[src/rtl/fifo_rdport_if.sv]
// Valid/ready word stream leaving the FIFO read side.
// The master presents words; the slave accepts them with ready.
interface fifo_rdport_if #(
  parameter int DATASIZE = 8
) ();

  logic                valid;
  logic [DATASIZE-1:0] data;
  logic                ready;

  modport master (
    output valid,
    output data,
    input  ready
  );

  modport slave (
    input  valid,
    input  data,
    output ready
  );

endinterface

[src/rtl/fifo_rdport.sv]
// FIFO read-side controller: owns rptr, hides the registered memory read
// and presents stored words as a first-word-fall-through stream.
module fifo_rdport #(
  parameter int DATASIZE = 8,
  parameter int ADDRSIZE = 4
) (
  input  logic                clk,
  input  logic                rst,
  input  logic [ADDRSIZE:0]   wptr,
  output logic [ADDRSIZE-1:0] raddr,
  input  logic [DATASIZE-1:0] rdata,
  output logic [ADDRSIZE:0]   rptr,
  output logic                rempty,
  fifo_rdport_if.master       m
);

  typedef enum logic [1:0] {
    EMPTY = 2'd0,
    ONE   = 2'd1,
    TWO   = 2'd2
  } state_t;

  localparam logic [ADDRSIZE:0] PTR_ONE = 1;

  state_t              state;
  logic [DATASIZE-1:0] head;
  logic [DATASIZE-1:0] skid;
  logic                valid;
  logic                infl;
  logic [ADDRSIZE:0]   rptr_q;

  logic                pop;
  logic                issue;
  logic [1:0]          occ;
  logic [2:0]          lvl;

  assign occ    = state;
  assign pop    = valid && m.ready;
  assign rempty = (rptr_q == wptr);

  // Words held or arriving after this cycle's pop; must stay below 2.
  assign lvl   = {1'b0, occ} + {2'b00, infl} - {2'b00, pop};
  assign issue = !rempty && (lvl < 3'd2);

  assign rptr    = rptr_q;
  assign raddr   = rptr_q[ADDRSIZE-1:0];
  assign m.valid = valid;
  assign m.data  = head;

  always_ff @(posedge clk) begin
    if (rst) begin
      rptr_q <= '0;
      infl   <= 1'b0;
      state  <= EMPTY;
      head   <= '0;
      skid   <= '0;
      valid  <= 1'b0;
    end else begin
      infl <= issue;
      if (issue) begin
        rptr_q <= rptr_q + PTR_ONE;
      end
      unique case (state)
        EMPTY: begin
          if (infl) begin
            head  <= rdata;
            valid <= 1'b1;
            state <= ONE;
          end
        end
        ONE: begin
          if (infl && !pop) begin
            skid  <= rdata;
            state <= TWO;
          end else if (infl && pop) begin
            head <= rdata;
          end else if (pop) begin
            valid <= 1'b0;
            state <= EMPTY;
          end
        end
        TWO: begin
          if (pop) begin
            head <= skid;
            if (infl) begin
              skid <= rdata;
            end else begin
              state <= ONE;
            end
          end
        end
        default: begin
          valid <= 1'b0;
          state <= EMPTY;
        end
      endcase
    end
  end

  // A full buffer can never receive an arrival without draining one word.
  a_no_overflow: assert property (
    @(posedge clk) disable iff (rst)
      !(state == TWO && infl && !pop)
  );

endmodule

[src/flat_wrapper.sv]
// flat-port wrapper written by rule: the top's interface ports become plain ports
module fifo_rdport_flat 
#(
  parameter int DATASIZE = 8,
  parameter int ADDRSIZE = 4
)
  (clk, rst, wptr, raddr, rdata, rptr, rempty, m_valid, m_data, m_ready);
  fifo_rdport_if #(.DATASIZE(DATASIZE)) m_i ();
  input  logic clk;
  input  logic rst;
  input  logic [ADDRSIZE:0] wptr;
  output logic [ADDRSIZE-1:0] raddr;
  input  logic [DATASIZE-1:0] rdata;
  output logic [ADDRSIZE:0] rptr;
  output logic rempty;
  output wire logic [$bits(m_i.valid)-1:0] m_valid;
  output wire logic [$bits(m_i.data)-1:0] m_data;
  input wire logic [$bits(m_i.ready)-1:0] m_ready;
  assign m_valid = m_i.valid;
  assign m_data = m_i.data;
  assign m_i.ready = m_ready;
  fifo_rdport #(.DATASIZE(DATASIZE), .ADDRSIZE(ADDRSIZE)) u_core (.clk(clk), .rst(rst), .wptr(wptr), .raddr(raddr), .rdata(rdata), .rptr(rptr), .rempty(rempty), .m(m_i));
endmodule
[config.mk]
export PLATFORM = ihp-sg13g2
export DESIGN_NAME = fifo_rdport_flat
export DESIGN_NICKNAME = d
export VERILOG_FILES = /design/src/rtl/fifo_rdport_if.sv /design/src/rtl/fifo_rdport.sv /design/src/flat_wrapper.sv
export SDC_FILE = /design/constraint.sdc
export NUM_CORES = 1
export LEC_CHECK = 0
export BUFFER_PORTS_ARGS = -buffer_cell sg13g2_buf_2
export CORE_MARGIN = 24
export CORE_UTILIZATION = 38
export DETAILED_ROUTE_END_ITERATION = 16
export GPL_TIMING_DRIVEN = 1
export PLACE_DENSITY_LB_ADDON = 0.2
export SYNTH_ARGS = -nofsm -noshare
export SYNTH_HDL_FRONTEND = slang
export SYNTH_SLANG_ARGS = --single-unit
export TNS_END_PERCENT = 1
[constraint.sdc]
create_clock -name clk -period 1.4 [get_ports clk]
set_input_delay 0.14 -clock clk [delete_from_list [all_inputs] [get_ports clk]]
set_output_delay 0.14 -clock clk [all_outputs]
set_load 0.005 [all_outputs]
==> flow_summary_export.csv, run 1 <==
group,metric,value,unit
worst_setup_path,slowest_delay,320,ps
cts,post-cts-setup-buffer-count,0,
grt,grt_use_total,0.0382,
worst_setup_path,critical_path_required,1470,ps
detailed_routing,wl_per_cell,23.1,um
cts,clock_path_buffers,2,
die,start_util,0.397,
timing,tns,0,ps
die,nWellTaps,0,
grt,overflow,0,
cts,clkTransAtPathRegs,50,ps
timing,drv_fanout,0,
die,die_w,130,um
detailed_routing,wl_metal2,2650,um
power_and_ir_drop,power.leakage,227,nW
worst_setup_path,r2r_start,"u_core.occ[1]$_SDFFE_PP0P_",
timing,final_hold_viol_count,0,
min_path,hold_path.class,"input port to flip-flop",
placed_design,placed_cell_area,2950,um^2
cts,htree_levels,2,
worst_setup_path,worstPathCellList,"buf_1, a21oi_1, a22oi_1, nand2b_1, mux2_1, nor2b_1",
yosys,yosys_warnings,1,
timing,fmax,791,MHz
die,pin_count,35,
die,fp-row-count,21,
detailed_routing,dr_wl_metal4,62,um
timing,slew_violations,0,
placed_design,dp_hpwl,3750,um
timing,slew_headroom,0.864,
cts,holdBufCountCts,0,
timing,final.setup_skew,5.11,ps
yosys,syn_inst,138,
die,core,6520,um^2
yosys,synth_top_area_share,0.474,
yosys,yosys.cell_types.count,25,
grt,grt_pass1_wl,7310,um
power_and_ir_drop,power-per-cell-area,684,nW/um^2
detailed_routing,drc_errors,0,
yosys,ys_seq_area_frac,0.474,
finish,fin_nets,215,
timing,rsz0062_at_grt,"false",
cts,clkLatencyLatePin,200,ps
run_status,status,"completed",
power_and_ir_drop,vdd_ir_drop_max,5.29,mV
die,die_h,130,um
detailed_routing,route.metal3.wl,1900,um
cts,cts_tree,"done",
die,die-area,17000,um^2
grt,grt_pass1_vias,1128,
timing,post-route-period-util,0.903,
worst_setup_path,reg2reg_depth,6,
worst_setup_path,start_kind,"flip-flop",
detailed_routing,first_iter_violations,45,
yosys,yosysMostFrequentCell,"mux2_1",
finish,num_antenna_cells,0,
yosys,synth_common_cells,"mux2_1 (26), dfrbpq_1 (25), nor2b_1 (20)",
grt,antenna_found_initial,0,
detailed_routing,via_count,1006,
detailed_routing,ant_nets,0,
min_path,whs_endpoint,"u_core.rptr[3]$_SDFFE_PP0P_",
flow_run,max_cap_violations,0,
yosys,synth_flop_cell,"dfrbpq_1",
min_path,min_from,"rst",
worst_setup_path,cp_max_fo,8,
worst_setup_path,crit_path_end_kind,"flip-flop",
min_path,holdPathStages,3,
yosys,avgSynthCellArea,18.7,um^2
worst_setup_path,reg2reg_to,"u_core.skid[7]$_SDFFE_PP0P_",
timing,setup_viol,0,
cts,cts_resized,0,
finish,syn2layout_area_growth,18.0,%
placed_design,gp_congestion,0.499,
worst_setup_path,crit_slowest_cell,"nand2b_1",
worst_setup_path,cp_data_arrival_time,1340,ps
finish,finalInstanceArea,3050,um^2
worst_setup_path,critPathKind,"flip-flop to flip-flop",
yosys,synth_area_leaders,"dfrbpq_1 (47%), mux2_1 (18%), nor2b_1 (7.0%), buf_8 (4.6%), xor2_1 (2.8%)",
detailed_routing,vias_per_cell,5.03,
cts,cts_buffers,5,
yosys,syn_area,2590,um^2
yosys,ys_ff_latch,25,
detailed_routing,firstDrtPassIters,4,
grt,grt_max_degree,9,
finish,drive_gt1_frac,0.205,
worst_setup_path,r2r_slack,140,ps
detailed_routing,drt-total-wl,4610,um
finish,final_core_util,0.468,
cts,clockRootBuffer,"buf_4",
placed_design,numPortBuffers,34,
timing,fin_crit,1260,ps
timing,worst_pin_slew,341,ps
yosys,yosys.area.top_type,"dfrbpq_1",
cts,cts.sinks,25,
where the power goes:
part | switching [mW] | total [mW] | internal, mW
Combinational | 0.235 | 0.577 | 0.343
Sequential | 0.0774 | 1.21 | 1.13
Clock | 0.159 | 0.298 | 0.139
Total | 0.472 | 2.09 | 1.61
layout by cell type (no fill, tap or decap), drive strengths merged, types with 3 or more instances in the layout:
master  synthesis  routed
buf            14      49
mux2           26      26
dfrbpq         25      25
tiehi           1      25
nor2b          21      21
o21ai           7       7
a21oi           7       7
inv             3       6
xor2            5       5
nor2            5       5
nand3           4       4
and2            3       3
nand2b          3       3
nand2           3       3
a21o            3       3
routing by layer:
metal | GRT usage | share of wire | vias to the layer above
Metal4 | 0 | 0.013 | 0
Metal5 | 0 | 0 | -
Metal1 | - | - | 577
Metal3 | 0.0576 | 0.41 | 4
Metal2 | 0.101 | 0.57 | 425
worst max-delay path: cells and delay by family, from the launching register on:
family | cells | cell delay (ps)
simple gates | 2 | 420
buf+inv | 1 | 130
compound gates | 2 | 170
mux | 1 | 210
flops | 1 | 210
kinds of logic (layout without fill, tap and decap cells):
kind of cell    Yosys count  after routing  share of synthesized area
compound gates           19             19                     0.0737
xor+xnor                  6              6                     0.0337
buf+inv                  17             55                     0.0786
flops                    25             25                      0.474
mux                      26             26                      0.182
other cells               1             25                    0.00281
simple gates             44             44                      0.155
through the flow:
| step | hold slack, ps | worst slack (ps) | cells | power [mW] |
|---|---|---|---|---|
| floorplan | 302 | 342 | 162 | 1.69 |
| global placement | 355 | 172 | 191 | 1.78 |
| detailed placement | 360 | 119 | 191 | 1.80 |
| CTS | 190 | 98.2 | 199 | 2.10 |
| global route | 207 | 5.94 | 200 | 2.20 |
| finish | 193 | 136 | 200 | 2.09 |
flip-flops by register name, summed over array words and instances, names as in the netlist:
name            count
u_core.m.valid      1
u_core.rptr         5
u_core.infl         1
u_core.skid         8
u_core.m.data       8
u_core.occ          2
area by class of cell:
class | instances | area [um^2]
Timing Repair Buffer | 44 | 388
Fill cell | 409 | 3470
Clock buffer | 5 | 72.6
Tie cell | 25 | 181
Inverter | 3 | 16.3
Sequential cell | 25 | 1220
Clock inverter | 3 | 16.3
Multi-Input combinational cell | 95 | 1150
worst max-delay path by stage:
stage,startpoint,to,slack (ps),depth (start not counted)
6_report,u_core.occ[1]$_SDFFE_PP0P_,u_core.skid[7]$_SDFFE_PP0P_,140,6
4_1_cts,u_core.occ[1]$_SDFFE_PP0P_,u_core.m.data[4]$_SDFFE_PP0P_,100,6
2_1_floorplan,u_core.rptr[3]$_SDFFE_PP0P_,u_core.rptr[4]$_SDFFE_PP0P_,340,6
3_3_place_gp,u_core.infl$_SDFF_PP0_,u_core.m.data[1]$_SDFFE_PP0P_,170,4
5_1_grt,u_core.rptr[0]$_SDFFE_PP0P_,u_core.rptr[1]$_SDFFE_PP0P_,6,6
3_5_place_dp,u_core.occ[1]$_SDFFE_PP0P_,u_core.skid[7]$_SDFFE_PP0P_,120,6
No activity file was read; power rests on OpenSTA's default activity.
==> run 2: changes to the inputs <==
==> constraint.sdc (replaced) <==
create_clock -name clk -period 1.2 [get_ports clk]
set_input_delay 0.12 -clock clk [delete_from_list [all_inputs] [get_ports clk]]
set_output_delay 0.12 -clock clk [all_outputs]
set_load 0.005 [all_outputs]
==> run 2 against run 1 <==
Register-to-register slack got worse by 30 ps. Sequential cell count unchanged. Critical endpoint is now u_core.m.data[3]$_SDFFE_PP0P_. Die area unchanged.
==> flow_summary_export.csv, run 2 (same netlist as run 1, synthesis figures left out) <==
group,metric,value,unit
cts,clockRootBuffer,"buf_4",
detailed_routing,dr_wl_metal4,44,um
detailed_routing,firstDrtPassIters,4,
cts,cts_tree,"done",
flow_run,max_cap_violations,0,
power_and_ir_drop,p_total,2.49,mW
detailed_routing,route.metal3.wl,1830,um
worst_setup_path,critPathBufInv,2,
die,start_util,0.397,
worst_setup_path,cp_data_arrival_time,1180,ps
worst_setup_path,crit_slowest_cell,"dfrbpq_1",
power_and_ir_drop,p_int,1.93,mW
die,die-area,17000,um^2
grt,grt_max_degree,9,
worst_setup_path,cp-startpoint,"u_core.occ[1]$_SDFFE_PP0P_",
timing,rsz0062_at_grt,"false",
placed_design,numPortBuffers,34,
detailed_routing,via_count,1083,
die,fp-row-count,21,
finish,nFillCells,392,
die,nWellTaps,0,
power_and_ir_drop,p_comb_frac,0.300,
min_path,hold_path.class,"input port to flip-flop",
detailed_routing,wl_per_cell,21.5,um
detailed_routing,vias_per_cell,5.13,
detailed_routing,highest_layer,"Metal4",
grt,overflow,0,
timing,final.setup_skew,2.25,ps
die,core,6520,um^2
finish,fin_nets,226,
cts,clkLatencyLatePin,190,ps
detailed_routing,drt-total-wl,4540,um
finish,finalInstanceArea,3160,um^2
finish,final_cell_mix,"buf_2 (37), mux2_1 (26), tiehi (25)",
cts,clock_path_buffers,2,
placed_design,placed_cell_area,3020,um^2
detailed_routing,ant_nets,0,
power_and_ir_drop,power-per-cell-area,789,nW/um^2
placed_design,gp_congestion,0.508,
power_and_ir_drop,p_switching,0.561,mW
finish,multi_input_area,1150,um^2
finish,syn2layout_area_growth,22.1,%
worst_setup_path,start_kind,"flip-flop",
worst_setup_path,crit_top_cell,"o21ai_1",
timing,post-route-period-util,0.915,
cts,holdBufCountCts,0,
detailed_routing,wl_metal2,2670,um
cts,clkTransAtPathRegs,50,ps
detailed_routing,drc_errors,0,
finish,drive_gt1_frac,0.232,
finish,num_antenna_cells,0,
grt,grt_use_total,0.0375,
worst_setup_path,critPathKind,"flip-flop to flip-flop",
worst_setup_path,cp_max_fo,8,
finish,final_common_cell,"buf_2",
timing,fin_crit,1100,ps
worst_setup_path,worstPathCellList,"buf_1, nor2b_2, o21ai_1, o21ai_1, buf_4, mux2_1, nor2b_1",
worst_setup_path,critical_path_required,1280,ps
worst_setup_path,critPathTopFamily,"buffers and inverters",
finish,ff_latch_area,1230,um^2
placed_design,dp_hpwl,3660,um
timing,final_hold_viol_count,0,
cts,cts.sinks,25,
power_and_ir_drop,vdd_ir_drop_max,12.4,mV
die,die_h,130,um
power_and_ir_drop,pwr-share-seq,0.559,
cts,htree_levels,2,
detailed_routing,first_iter_violations,36,
timing,worst_pin_slew,156,ps
timing,slew_headroom,0.938,
timing,drv_fanout,0,
worst_setup_path,crit_path_end_kind,"flip-flop",
timing,slew_violations,0,
grt,grt_pass1_vias,1115,
worst_setup_path,slowest_delay,220,ps
finish,final_core_util,0.485,
power_and_ir_drop,power.leakage,224,nW
power_and_ir_drop,power_frac_clock,0.141,
die,die_w,130,um
die,pin_count,35,
run_status,status,"completed",
cts,cts_buffers,5,
power_and_ir_drop,swShare,0.225,
grt,grt_pass1_wl,7270,um
timing,setup_viol,0,
min_path,min_from,"rst",
grt,antenna_found_initial,0,
timing,fmax,910,MHz
worst_setup_path,r2r_start,"u_core.occ[1]$_SDFFE_PP0P_",
-- run 2: cell count changes in the layout (fill, tap and decap cells not counted), sizes merged --
| cell | before | now |
|---|---|---|
| buf | 49 | 60 |
-- run 2: area by class of cell --
cell class / count / area share
multi-input cells: 95 / 0.366
inverters: 3 / 0.00517
clock buffers: 5 / 0.0230
clock inverters: 3 / 0.00517
repair buffers: 55 / 0.155
tie cells: 25 / 0.0575
flip-flops and latches: 25 / 0.389
-- run 2: per-stage QoR --
| step | hold slack [ps] | TNS [ps] | worst slack, ps | cells |
|---|---|---|---|---|
| 4_1_cts | 66.2 | 0 | 8.22 | 210 |
| 3_5_place_dp | 278 | -99.7 | -26.2 | 200 |
| 3_3_place_gp | 280 | 0 | 18.8 | 200 |
| 6_report | 73.9 | 0 | 101 | 211 |
| 5_1_grt | 61.0 | 0 | 3.93 | 211 |
| 2_1_floorplan | 282 | 0 | 142 | 162 |
-- run 2: power groups by stage --
stage | registers (mW) | clock network (mW) | logic (mW)
detailed placement | 1.41 | 0 | 0.722
global placement | 1.40 | 0 | 0.710
global route | 1.40 | 0.397 | 0.827
finish | 1.39 | 0.352 | 0.748
floorplan | 1.40 | 0 | 0.573
CTS | 1.39 | 0.365 | 0.738
-- run 2: final timing paths --
kind / to / slack [ps] / cells past startpoint
setup / recovery: u_core.m.data[3]$_SDFFE_PP0P_ / 100 / 7
hold / removal: u_core.occ[0]$_SDFFE_PP0P_ / 70 / 2
setup reg to reg: u_core.m.data[3]$_SDFFE_PP0P_ / 100 / 7
hold reg to reg: u_core.m.valid$_SDFFE_PP0P_ / 370 / 2
-- run 2: what timing repair did --
| action | CTS | global route |
|---|---|---|
| endpoints found under the setup margin | 11 | 13 |
| setup buffers | 2 | 1 |
| pin swaps | 1 | 1 |
| resized for setup | 2 | 3 |
-- run 2: layer usage --
| layer | vias to the layer above | track usage |
|---|---|---|
| Metal5 | - | 0 |
| Metal4 | 0 | 0 |
| Metal3 | 15 | 0.0555 |
| Metal2 | 461 | 0.0997 |
| Metal1 | 607 | - |
==> run 3: changes to the inputs <==
--- a/config.mk
+++ b/config.mk
@@ -10,7 +10,7 @@
 export CORE_UTILIZATION = 38
 export DETAILED_ROUTE_END_ITERATION = 16
 export GPL_TIMING_DRIVEN = 1
-export PLACE_DENSITY_LB_ADDON = 0.2
+export PLACE_DENSITY = 0.67
 export SYNTH_ARGS = -nofsm -noshare
 export SYNTH_HDL_FRONTEND = slang
 export SYNTH_SLANG_ARGS = --single-unit
==> run 3 against run 2 <==
Register-to-register slack worse by 20 ps. Clock power is 1% higher. Hold slack better by 110 ps. Via count is 2.7% lower. Highest routed layer unchanged.
==> flow_summary_export.csv, run 3 (same netlist as run 1, synthesis figures left out) <==
group,metric,value,unit
placed_design,pre_cts_ws,51.7,ps
timing,hold_slack,180,ps
worst_setup_path,critPathKind,"flip-flop to flip-flop",
grt,grt_pass1_wl,7220,um
cts,post-cts-setup-buffer-count,0,
timing,fmax,893,MHz
finish,drive_gt1_frac,0.222,
die,die_h,130,um
die,die-area,17000,um^2
flow_run,max_cap_violations,0,
min_path,whs_endpoint,"u_core.rptr[3]$_SDFFE_PP0P_",
worst_setup_path,slowest_delay,240,ps
detailed_routing,via_count,1054,
grt,overflow,0,
worst_setup_path,r2r_slack,80,ps
finish,layoutNonFillerInstCount,203,
worst_setup_path,cp_max_fo,8,
die,pin_count,35,
placed_design,numPortBuffers,34,
finish,ff_latch_area,1220,um^2
detailed_routing,wl_per_cell,22.6,um
worst_setup_path,start_kind,"flip-flop",
timing,slew_violations,0,
detailed_routing,firstDrtPassIters,4,
finish,final_common_cell,"buf_2",
die,start_util,0.397,
worst_setup_path,crit_slowest_cell,"dfrbpq_1",
cts,clock_path_buffers,2,
timing,drv_fanout,0,
timing,setup_ws,79.8,ps
timing,post-route-period-util,0.934,
timing,final.setup_skew,5.63,ps
timing,final_hold_viol_count,0,
worst_setup_path,reg2reg_to,"u_core.skid[7]$_SDFFE_PP0P_",
power_and_ir_drop,power.leakage,225,nW
finish,num_antenna_cells,0,
detailed_routing,drc_errors,0,
die,core,6520,um^2
finish,nFillCells,407,
cts,clockRootBuffer,"buf_4",
grt,antenna_found_initial,0,
worst_setup_path,critical_path_required,1280,ps
detailed_routing,drt-total-wl,4580,um
finish,multi_input_area,1150,um^2
placed_design,gp_congestion,0.471,
detailed_routing,vias_per_cell,5.19,
cts,htree_levels,2,
cts,clkTransAtPathRegs,50,ps
power_and_ir_drop,power-per-cell-area,799,nW/um^2
worst_setup_path,crit_path_end_kind,"flip-flop",
finish,final_cell_mix,"buf_2 (37), mux2_1 (26), dfrbpq_1 (25), tiehi (25), nor2b_1 (20)",
worst_setup_path,cp-startpoint,"u_core.occ[1]$_SDFFE_PP0P_",
detailed_routing,dr_wl_metal4,80,um
cts,cts_tree,"done",
worst_setup_path,cp_data_arrival_time,1200,ps
cts,clkLatencyLatePin,200,ps
detailed_routing,first_iter_violations,62,
min_path,holdPathStages,3,
die,fp-row-count,21,
grt,grt_pass1_vias,1104,
die,die_w,130,um
placed_design,dp_hpwl,3660,um
min_path,min_from,"rst",
detailed_routing,route.metal3.wl,1610,um
detailed_routing,ant_nets,0,
timing,fin_crit,1120,ps
detailed_routing,wl_metal2,2890,um
worst_setup_path,worstPathCellList,"buf_1, a21oi_1, a22oi_1, nand2b_1, buf_4, mux2_1, nor2b_1",
timing,setup_viol,0,
finish,fin_nets,218,
power_and_ir_drop,vdd_ir_drop_max,6.14,mV
finish,finalInstanceArea,3080,um^2
placed_design,post-place-cells,195,
placed_design,placed_cell_area,2980,um^2
timing,worst_pin_slew,214,ps
timing,slew_headroom,0.914,
die,nWellTaps,0,
timing,rsz0062_at_grt,"true",
min_path,hold_path.class,"input port to flip-flop",
cts,cts_buffers,5,
worst_setup_path,r2r_start,"u_core.occ[1]$_SDFFE_PP0P_",
grt,grt_use_total,0.0383,
grt,grt_max_degree,9,
run_status,status,"completed",
worst_setup_path,reg2reg_depth,7,
finish,syn2layout_area_growth,19.3,%
power_and_ir_drop,p_total,2.47,mW
cts,cts.sinks,25,
run 3: cell count changes in the layout (fill, tap and decap cells not counted):
cell      change
dfrbpq_2      -2
nor2b_2       -1
dfrbpq_1      +2
nor2b_1       +1
buf_1         -7
buf_4         -1
run 3: final cells by class:
class | instances | area share
Clock buffer | 5 | 0.0235
Inverter | 3 | 0.00529
Tie cell | 25 | 0.0588
Sequential cell | 25 | 0.397
Clock inverter | 3 | 0.00529
Timing Repair Buffer | 47 | 0.137
Multi-Input combinational cell | 95 | 0.373
run 3: how the worst max path moves through the flow:
stage,to,slack [ps]
after global placement,u_core.m.data[5]$_SDFFE_PP0P_,110
after floorplan,u_core.rptr[4]$_SDFFE_PP0P_,140
after global routing,u_core.rptr[1]$_SDFFE_PP0P_,-2
after detailed placement,u_core.m.data[1]$_SDFFE_PP0P_,50
after CTS,u_core.m.data[1]$_SDFFE_PP0P_,30
final,u_core.skid[7]$_SDFFE_PP0P_,80
run 3: what timing repair did:
action | 4_1_cts | 5_1_grt
hold buffers | 0 | 0
resized for setup | 0 | 4
endpoints found under the setup margin | 0 | 18
run 3: power by group:
group / switching [mW] / total, mW / internal [mW]
Combinational: 0.300 / 0.716 / 0.417
Sequential: 0.0714 / 1.39 / 1.32
Clock: 0.195 / 0.357 / 0.162
Total: 0.566 / 2.47 / 1.90
run 3: per-layer routing:
layer   share of wire  global-route usage  vias up
Metal4          0.017                   0        0
Metal5              0                   0        -
Metal3           0.35              0.0486       21
Metal1              -                   -      586
Metal2           0.63               0.113      447
run 3: worst max-delay path: cells and delay by family, from the launching register on:
family / cells / cell delay [ps]
mux: 1 / 170
simple gates: 2 / 170
buf+inv: 2 / 270
flops: 1 / 240
compound gates: 2 / 150
run 3: metrics by stage:
step                TNS (ps)   util
finish                     0  0.473
detailed placement         0  0.458
CTS                        0  0.471
floorplan                  0      -
global route           -1.92  0.473
global placement           0  0.458
